--- src/rtl/dma_interrupt_event_gen.sv ---
// Turns per-channel DMA completion strobes into queued, rate-limited interrupt event pulses.
// Optional build macro DMA_IRQ_EVENT_COALESCE_EN collapses the pending queue into a 1-bit flag.
module dma_interrupt_event_gen #(
   parameter int NUM_EVENTS = 4,
   parameter int PULSE_HIGH = 4,
   parameter int PULSE_LOW  = 4,
   parameter int PEND_W     = 5
) (
   input  logic                         sys_clk_i,
   input  logic                         rst_i,
   input  logic [NUM_EVENTS-1:0]        event_strobe_i,
   input  logic [NUM_EVENTS-1:0]        event_en_i,
   input  logic [NUM_EVENTS-1:0]        flush_i,
   input  logic [NUM_EVENTS-1:0]        overflow_clr_i,
   output logic [NUM_EVENTS-1:0]        interrupt_event_o,
   output logic [NUM_EVENTS-1:0]        busy_o,
   output logic [NUM_EVENTS-1:0]        overflow_o,
   output logic [NUM_EVENTS*PEND_W-1:0] pending_cnt_o
);

   typedef enum logic [1:0] {
      ST_IDLE = 2'd0,
      ST_HIGH = 2'd1,
      ST_GAP  = 2'd2
   } state_t;

`ifdef DMA_IRQ_EVENT_COALESCE_EN
   localparam logic [PEND_W-1:0] PEND_MAX = PEND_W'(1);
   localparam logic              OVF_EN   = 1'b0;
`else
   localparam logic [PEND_W-1:0] PEND_MAX = '1;
   localparam logic              OVF_EN   = 1'b1;
`endif

   localparam logic [7:0] HIGH_LD = 8'(PULSE_HIGH - 1);
   localparam logic [7:0] LOW_LD  = 8'(PULSE_LOW - 1);

   genvar k;
   generate
      for (k = 0; k < NUM_EVENTS; k++) begin : g_ch
         state_t            state_q, state_d;
         logic [7:0]        phase_q, phase_d;
         logic [PEND_W-1:0] pend_q, pend_d;
         logic              ovf_q, ovf_d;
         logic              irq_q, busy_q;
         logic              acc, slot, launch, ovf_set;

         always_comb begin
            acc     = event_strobe_i[k] & event_en_i[k];
            slot    = (state_q == ST_IDLE) || ((state_q == ST_GAP) && (phase_q == 8'd0));
            launch  = slot && ((pend_q != '0) || acc) && !flush_i[k];
            ovf_set = 1'b0;
            pend_d  = pend_q;

            // A launch with a queued event takes the oldest; a coincident strobe refills its slot.
            if (flush_i[k]) begin
               pend_d = '0;
            end else if (launch) begin
               if ((pend_q != '0) && !acc) pend_d = pend_q - PEND_W'(1);
            end else if (acc) begin
               if (pend_q == PEND_MAX) ovf_set = OVF_EN;
               else                    pend_d  = pend_q + PEND_W'(1);
            end

            ovf_d = ovf_set | (ovf_q & ~overflow_clr_i[k]);

            state_d = state_q;
            phase_d = phase_q;
            case (state_q)
               ST_IDLE: begin
                  if (launch) begin
                     state_d = ST_HIGH;
                     phase_d = HIGH_LD;
                  end
               end
               ST_HIGH: begin
                  if (phase_q == 8'd0) begin
                     state_d = ST_GAP;
                     phase_d = LOW_LD;
                  end else begin
                     phase_d = phase_q - 8'd1;
                  end
               end
               ST_GAP: begin
                  if (phase_q == 8'd0) begin
                     if (launch) begin
                        state_d = ST_HIGH;
                        phase_d = HIGH_LD;
                     end else begin
                        state_d = ST_IDLE;
                     end
                  end else begin
                     phase_d = phase_q - 8'd1;
                  end
               end
               default: begin
                  state_d = ST_IDLE;
                  phase_d = 8'd0;
               end
            endcase
         end

         always_ff @(posedge sys_clk_i or posedge rst_i) begin
            if (rst_i) begin
               state_q <= ST_IDLE;
               phase_q <= 8'd0;
               pend_q  <= '0;
               ovf_q   <= 1'b0;
               irq_q   <= 1'b0;
               busy_q  <= 1'b0;
            end else begin
               state_q <= state_d;
               phase_q <= phase_d;
               pend_q  <= pend_d;
               ovf_q   <= ovf_d;
               irq_q   <= (state_d == ST_HIGH);
               busy_q  <= (state_d != ST_IDLE) || (pend_d != '0);
            end
         end

         assign interrupt_event_o[k]               = irq_q;
         assign busy_o[k]                          = busy_q;
         assign overflow_o[k]                      = ovf_q;
         assign pending_cnt_o[k*PEND_W +: PEND_W]  = pend_q;
      end
   endgenerate

endmodule

--- config.mk ---
export PLATFORM = ihp-sg13g2
export DESIGN_NAME = dma_interrupt_event_gen
export DESIGN_NICKNAME = d
export VERILOG_FILES = /design/src/rtl/dma_interrupt_event_gen.sv
export SDC_FILE = /design/constraint.sdc
export NUM_CORES = 1
export LEC_CHECK = 0
export BUFFER_PORTS_ARGS = -buffer_cell sg13g2_buf_4
export CAP_MARGIN = 20
export CORE_MARGIN = 17
export CORE_UTILIZATION = 60
export DETAILED_ROUTE_END_ITERATION = 6
export PLACE_DENSITY = 0.83
export SETUP_SLACK_MARGIN = 0.02
export SLEW_MARGIN = 20
export SYNTH_ARGS = -nofsm -noshare
export SYNTH_HDL_FRONTEND = slang
export SYNTH_SLANG_ARGS = --single-unit
export TNS_END_PERCENT = 50
--- constraint.sdc ---
create_clock -name sys_clk_i -period 2.15 [get_ports sys_clk_i]
set_input_delay 0.43 -clock sys_clk_i [delete_from_list [all_inputs] [get_ports sys_clk_i]]
set_output_delay 0.43 -clock sys_clk_i [all_outputs]
set_load 0.01 [all_outputs]
==> metrics, run 1 <==
post-CTS setup buffers=0; Worst-path clk slew=30 ps; f_max=0.648 GHz; cts hold-fix bufs=0; Horiz. Die Dim=150 um; Rows=30; Die Span Y=150 um; # diodes=0; # IOs=50; Worst Path Buf+Inv=0; first drt pass iteration count=5; Post-Syn Nets=575; initial antenna violation count=0; fin crit period=1540 ps; RSZ-0062 raised after global routing=false; total die area=0.0224 mm^2; outcome=finished with violations; maximum VDD drop=0.00492 V; Iter 0 DRT Violations=303; sequential power share=0.497; maximum buffer depth of the clock tree=2; CTS tree=done; initial core utilization=0.616; H-tree depth=4; Pint=3.25 mW; Clock Latency Late Sink=330 ps; sw frac=0.288; worst relative slew slack=0.852; Synth Warn #=1; Total Routing Usage GR=0.0861; Worst path max stage delay=280 ps; dpl cells=580; post-route setup TNS=0 ps; worst clock skew=4.18 ps; Residual DRC=0; Num CTS Buffers=17; core area=0.0131 mm^2; min-delay worst type=in2reg; Hold Fails Final Rpt=0; Period Utilization, post-route=0.717; critical path type=reg2reg; critical path capture point type=flop; Power Density=512 mW/mm^2; HPWL after DPL=10.5 mm; CP startpoint kind=flop; CTS Sinks=68; post_cts resized=0; Slowest cell on crit path=or4_1; cell at the root of the clock tree=buf_4; failing checks=max-fanout violations; crit path cell chain=or4_1, o21ai_1, and2_1, mux2_1, a22oi_1, or3_1; I/O Buffers=49; via count of the routed design=4044; routability cong.=0.467; FF+latch count, synth=68; setup violators final=0; layout cell share with drive strength beyond 1=0.131; Final ANT Viol Nets=0; register area share after synthesis=0.414; wire per inst=22.6 um; synthesized area per cell=14.4 um^2; first-pass GRT wire length=23.1 mm; Final Max Slew Viols=0; Area Growth Syn to Fin=11.0%; Gate power share=0.298; # Taps=0; cell family with most CP delay=simple AND/OR/NAND/NOR gates; Cell variety after synth=34; clock share of power=0.205; critical path arrival=1760 ps; max_cap viols=0; NetSw=1.32 mW; Leakage=314 nW; Post-Route WL=13.8 mm; largest net degree at the start of global routing=17; gate count after technology mapping=557; number of global-route vias before repair=3858; synthesized cell area=0.00805 mm^2; CP Max Fanout=7; Post-Layout Cell Count=609; GRT overflow=0; pins over their fanout limit=1; data required time of the critical path=2360 ps; worst-margin pin slew=372 ps; Via density=6.64; final net count=617
-- cells by family (layout without fill, tap and decap cells) --
logic type,count (synthesis),after routing,share of synthesized area
xor+xnor,21,21,0.0379
buf+inv,84,136,0.0814
simple gates,243,243,0.280
mux,7,7,0.0183
compound gates,134,134,0.168
flops,68,68,0.414
-- layout by cell type (no fill, tap or decap), drive strengths merged, types with 11 or more instances in the layout --
cell type and instances:
buf 96, dfrbpq 68, o21ai 60, nor2 54, nand2 45, a21oi 44
inv 40, nor3 30, nand2b 19, a21o 17, nand3 15, and2 13
nor4 13, xor2 11, nand4 11, nor2b 11
-- metrics by stage --
step	util	instance area (um^2)	worst slack, ps	power, mW	hold WS [ps]
final	0.684	8930	608	4.57	252
after CTS	0.684	8930	624	4.58	240
after floorplan	-	8050	324	3.36	254
after global routing	0.684	8930	506	4.83	227
after global placement	0.649	8470	644	3.56	268
after detailed placement	0.649	8470	594	3.62	267
-- flip-flops by register name, indices dropped and copies added, names as in the netlist --
name	flops
g_ch.pend_q	20
g_ch.phase_q	32
g_ch.state_q	8
g_ch.ovf_q	4
g_ch.busy_q	4
-- metal layers --
metal	routed length, um	global-route usage	up-vias
Metal5	0	0	-
Metal2	7590	0.239	1843
Metal3	5550	0.118	148
Metal1	-	-	2053
Metal4	651	0.00205	0
-- power by group through the flow --
stage          clock [mW]  sequential (mW)  combinational (mW)
2_1_floorplan           0             2.16                1.20
6_report            0.936             2.27                1.36
5_1_grt              1.01             2.29                1.53
4_1_cts             0.951             2.27                1.36
3_3_place_gp            0             2.27                1.30
3_5_place_dp            0             2.28                1.34
-- area by class of cell --
class / instances / area, um^2
multi-input cells: 405 / 4060
inverters: 28 / 152
clock buffers: 17 / 392
flip-flops and latches: 68 / 3330
fillers: 634 / 4130
repair buffers: 79 / 929
clock inverters: 12 / 65.3
-- synth_stat cells, drive strengths merged --
cell,instances,area share
dfrbpq,68,0.41
xnor2,10,0.018
a22oi,4,0.0054
nand3,15,0.017
buf,56,0.062
or3,7,0.011
or4,5,0.0090
nor4,13,0.026
and4,3,0.0054
nor2b,11,0.012
a21o,17,0.027
nand2,45,0.041
mux2,6,0.014
o21ai,60,0.068
xor2,11,0.020
nand2b,19,0.021
inv,28,0.019
or2,10,0.011
nand4,11,0.015
mux4,1,0.0047
a21oi,44,0.052
and2,13,0.015
and3,3,0.0047
nor3,30,0.037
nor2,54,0.049
nand3b,4,0.0063
a221oi,9,0.016
-- worst register-to-register path: stages (launching register included) --
cell      delay [ps]
dfrbpq_1         230
or4_1            280
o21ai_1          280
and2_1           230
mux2_1           190
a22oi_1          110
or3_1            110
-- path summary, 6_finish.rpt --
check	end	cells after the start	slack, ps	from
worst max-delay path	g_ch[1].busy_q$_DFF_PP0_	6	610	g_ch[1].phase_q[0]$_DFF_PP0_
worst min-delay path	g_ch[2].ovf_q$_DFF_PP0_	2	250	overflow_clr_i[2]
worst max register to register	g_ch[1].busy_q$_DFF_PP0_	6	610	g_ch[1].phase_q[0]$_DFF_PP0_
worst min register to register	g_ch[3].phase_q[7]$_DFF_PP0_	1	280	g_ch[3].phase_q[7]$_DFF_PP0_
max in group asynchronous	g_ch[2].busy_q$_DFF_PP0_	4	1300	rst_i
min in group asynchronous	g_ch[0].pend_q[1]$_DFF_PP0_	3	510	rst_i
Power figures use the tool's default switching activity.
==> run 2: changes to the inputs <==
clock period = 1.6 ns   (was 2.15 ns; I/O delays follow)
==> run 2 against run 1 <==
The run still ends with max-fanout violations unresolved. Flip-flop and latch count is the same. Fmax grew 6.3%. Critical path type unchanged. Non-clock buffer count is 7 higher. Clock-buffer cell count is the same. Sequential share of layout area fell by 0.26 points. Total power up 35%.
==> metrics, run 2 (synthesized netlist as in run 1, its figures left out) <==
outcome=finished with violations; failing checks=max-fanout violations; worst-margin pin slew=315 ps; final net count=624; cts hold-fix bufs=0; GRT overflow=0; Rows=30; post_cts resized=0; Leakage=305 nW; Metal4 routed WL=682 um; maximum VDD drop=0.0102 V; CTS Sinks=68; H-tree depth=4; first drt pass iteration count=5; CP Max Fanout=6; Horiz. Die Dim=150 um; Die Span Y=150 um; pins over their fanout limit=1; Hold Fails Final Rpt=0; Total Routing Usage GR=0.0870; most common cell after layout, fill and taps aside=dfrbpq_1; max reg flops=32; Num CTS Buffers=17; post-CTS setup buffers=0; Post-Route WL=13.7 mm; Worst Path Buf+Inv=0; fin crit period=1450 ps; I/O Buffers=49; Clock Latency Late Sink=340 ps; critical path arrival=1660 ps; FF+latch area=0.00333 mm^2; CTS tree=done; CP startpoint kind=flop; Metal2 wire length=7.30 mm; critical path type=reg2reg; number of global-route vias before repair=3867; critical path capture point type=flop; wire per inst=22.2 um; setup violators final=0; maximum buffer depth of the clock tree=2; Via density=6.66; crit path cell chain=nor4_2, a21o_1, nand3_1, a21oi_1, nand2b_1, or4_1; min-delay worst type=in2reg; layout cell share with drive strength beyond 1=0.136; most frequent cells in the layout=dfrbpq_1, o21ai_1, nor2_1, buf_4, nand2_1; Worst-path clk slew=30 ps; total die area=0.0224 mm^2; RSZ-0062 raised after global routing=false; worst relative slew slack=0.875; via count of the routed design=4104; Worst path max stage delay=270 ps; core area=0.0131 mm^2; Power Density=685 mW/mm^2; cell family with most CP delay=simple AND/OR/NAND/NOR gates; first-pass GRT wire length=23.0 mm; Final Max Slew Viols=0; register bank with the most flops=g_ch.phase_q; top flop regs=g_ch.phase_q x32, g_ch.pend_q x20, g_ch.state_q x8; # Taps=0; f_max=0.689 GHz; Metal3 WL=5.69 mm; data required time of the critical path=1810 ps; post-route setup TNS=0 ps; HPWL after DPL=10.5 mm; initial core utilization=0.616; fillers=645; routability cong.=0.468; flop-to-flop setup slack=150 ps; Area Growth Syn to Fin=11.8%; area of the multi-input gates=0.00406 mm^2; initial antenna violation count=0; Slowest cell on crit path=nand3_1; cell at the root of the clock tree=buf_4; Period Utilization, post-route=0.907; # IOs=50; largest net degree at the start of global routing=17; Iter 0 DRT Violations=337; # diodes=0; max_cap viols=0; final core occ=0.688; Residual DRC=0; worst clock skew=6.58 ps; Final ANT Viol Nets=0
## run 2: stage by stage
stage | setup WS [ps] | hold slack, ps | total power, mW | instances | area (um^2)
2_1_floorplan | 279 | 254 | 4.51 | 557 | 8050
3_3_place_gp | 223 | 270 | 4.81 | 587 | 8540
3_5_place_dp | 138 | 266 | 4.90 | 587 | 8540
4_1_cts | 169 | 124 | 6.18 | 616 | 8990
5_1_grt | 24.6 | 111 | 6.52 | 616 | 8990
6_report | 148 | 137 | 6.17 | 616 | 8990
## run 2: worst paths after layout
| kind | startpoint | endpoint | cells past startpoint |
|---|---|---|---|
| worst max-delay path | g_ch[0].phase_q[4]$_DFF_PP0_ | g_ch[0].busy_q$_DFF_PP0_ | 6 |
| worst min-delay path | overflow_clr_i[2] | g_ch[2].ovf_q$_DFF_PP0_ | 2 |
| worst max register to register | g_ch[0].phase_q[4]$_DFF_PP0_ | g_ch[0].busy_q$_DFF_PP0_ | 6 |
| worst min register to register | g_ch[3].phase_q[7]$_DFF_PP0_ | g_ch[3].phase_q[7]$_DFF_PP0_ | 1 |
| max in group asynchronous | rst_i | g_ch[3].phase_q[1]$_DFF_PP0_ | 4 |
| min in group asynchronous | rst_i | g_ch[2].phase_q[3]$_DFF_PP0_ | 2 |
## run 2: layout make-up
| cell class | instances | area share |
|---|---|---|
| multi-input combinational | 405 | 0.451 |
| sequential | 68 | 0.370 |
| timing repair buffer | 86 | 0.110 |
| clock buffer | 17 | 0.0436 |
| inverter | 28 | 0.0171 |
| clock inverter | 12 | 0.00726 |
## run 2: power by group
part / total [mW] / internal [mW] / switching, mW
sequential: 3.02 / 2.77 / 0.252
combinational: 1.89 / 0.842 / 1.05
clock: 1.25 / 0.775 / 0.479
## run 2: layer usage
metal / part of all wire / vias up / GRT usage
Metal3: 0.42 / 142 / 0.121
Metal1: - / 2078 / -
Metal5: 0 / - / 0
Metal4: 0.050 / 0 / 0.000411
Metal2: 0.53 / 1884 / 0.241
==> run 3: changes to the inputs <==
CORE_ASPECT_RATIO = 1.2   (was unset)
==> run 3 against run 2 <==
The run still ends with max-fanout violations unresolved. Cell count is the same. Critical path depth is the same. Sequential power is essentially flat.
==> metrics, run 3 (synthesized netlist as in run 1, its figures left out) <==
Period Utilization, post-route=0.891; f_max=0.701 GHz; register bank with the most flops=g_ch.phase_q; Num CTS Buffers=17; post_cts resized=0; most frequent cells in the layout=dfrbpq_1, o21ai_1, nor2_1, buf_4, nand2_1; data required time of the critical path=1810 ps; NetSw=1.77 mW; critical path type=reg2reg; I/O Buffers=49; Power Density=685 mW/mm^2; fillers=660; Pint=4.39 mW; # Taps=0; sw frac=0.287; largest net degree at the start of global routing=17; Post-Layout Cell Count=616; H-tree depth=4; number of global-route vias before repair=3805; # IOs=50; maximum buffer depth of the clock tree=2; top flop regs=g_ch.phase_q x32, g_ch.pend_q x20, g_ch.state_q x8; initial antenna violation count=0; final hold slack=133 ps; dpl cells=587; post-route setup TNS=0 ps; min-delay worst type=in2reg; Hold Fails Final Rpt=0; Layout Cell Area excl Fill=0.00900 mm^2; max_cap viols=0; worst clock skew=5.07 ps; wire per inst=21.6 um; worst-margin pin slew=307 ps; CTS tree=done; Clock Latency Late Sink=340 ps; Post-Route WL=13.3 mm; Rows=33; HPWL after DPL=10.4 mm; via count of the routed design=3987; maximum VDD drop=0.00779 V; dpl cell area=0.00854 mm^2; RSZ-0062 raised after global routing=false; CP Max Fanout=6; pins over their fanout limit=1; routability cong.=0.476; first-pass GRT wire length=22.3 mm; layout cell share with drive strength beyond 1=0.138; post-CTS setup buffers=0; Area Growth Syn to Fin=11.8%; max reg flops=32; clock share of power=0.206; core area=0.0131 mm^2; setup violators final=0; Horiz. Die Dim=140 um; CP startpoint kind=flop; final core occ=0.686; critical path capture point type=flop; Residual DRC=0; most common cell after layout, fill and taps aside=dfrbpq_1; Iter 0 DRT Violations=289; Gate power share=0.307; # diodes=0; Final Max Slew Viols=0; worst relative slew slack=0.877; critical path arrival=1640 ps; total die area=0.0225 mm^2; Via density=6.47; CTS Sinks=68; GRT overflow=0; Die Span Y=161 um; sequential power share=0.488; initial core utilization=0.614; cell at the root of the clock tree=buf_4; Final ANT Viol Nets=0; outcome=finished with violations; Total Routing Usage GR=0.0847; first drt pass iteration count=4; cts hold-fix bufs=0; final net count=624; failing checks=max-fanout violations; Leakage=310 nW; Worst-path clk slew=30 ps; fin crit period=1430 ps
==> run 3: cell types whose count changed in the layout (fill, tap and decap cells not counted) <==
cell and delta:
buf_1 -1, buf_2 +1
==> run 3: power groups by stage <==
stage	logic, mW	clock network (mW)	registers, mW
floorplan	1.61	0	2.90
global placement	1.81	0	3.01
detailed placement	1.87	0	3.03
CTS	1.89	1.29	3.01
global route	2.12	1.35	3.04
finish	1.89	1.27	3.00
==> run 3: worst max-delay path, stage by stage, from the launching register on <==
cell,delay (ps)
dfrbpq_1,230
nor4_2,220
a21o_1,220
nand3_1,240
a21oi_1,120
nand2b_1,80
or4_1,200
==> run 3: per-stage QoR <==
stage | setup slack, ps | power [mW]
2_1_floorplan | 279 | 4.51
3_3_place_gp | 224 | 4.82
3_5_place_dp | 167 | 4.90
4_1_cts | 196 | 6.18
5_1_grt | 71.6 | 6.51
6_report | 174 | 6.16
==> run 3: per-layer routing <==
layer	part of all wire	wire length [um]	GRT usage	vias to the layer above
Metal5	0.00090	12	0	-
Metal1	-	-	-	2067
Metal3	0.40	5330	0.118	110
Metal2	0.56	7520	0.234	1808
Metal4	0.035	468	0.00144	2
==> run 3: layout make-up <==
| class | instances | area, um^2 | area share |
|---|---|---|---|
| clock inverters | 12 | 65.3 | 0.00726 |
| inverters | 28 | 154 | 0.0171 |
| multi-input cells | 405 | 4060 | 0.451 |
| clock buffers | 17 | 392 | 0.0436 |
| repair buffers | 86 | 992 | 0.110 |
| flip-flops and latches | 68 | 3330 | 0.370 |
==> run 3: final timing paths <==
| kind | start | to | slack (ps) | depth (start not counted) |
|---|---|---|---|---|
| min in group asynchronous | rst_i | g_ch[1].phase_q[3]$_DFF_PP0_ | 250 | 2 |
| max reg2reg | g_ch[0].phase_q[4]$_DFF_PP0_ | g_ch[0].busy_q$_DFF_PP0_ | 170 | 6 |
| min reg2reg | g_ch[3].phase_q[7]$_DFF_PP0_ | g_ch[3].phase_q[7]$_DFF_PP0_ | 280 | 1 |
| max in group asynchronous | rst_i | g_ch[0].phase_q[7]$_DFF_PP0_ | 880 | 4 |
| max | g_ch[0].phase_q[4]$_DFF_PP0_ | g_ch[0].busy_q$_DFF_PP0_ | 170 | 6 |
| min | overflow_clr_i[2] | g_ch[2].ovf_q$_DFF_PP0_ | 130 | 2 |
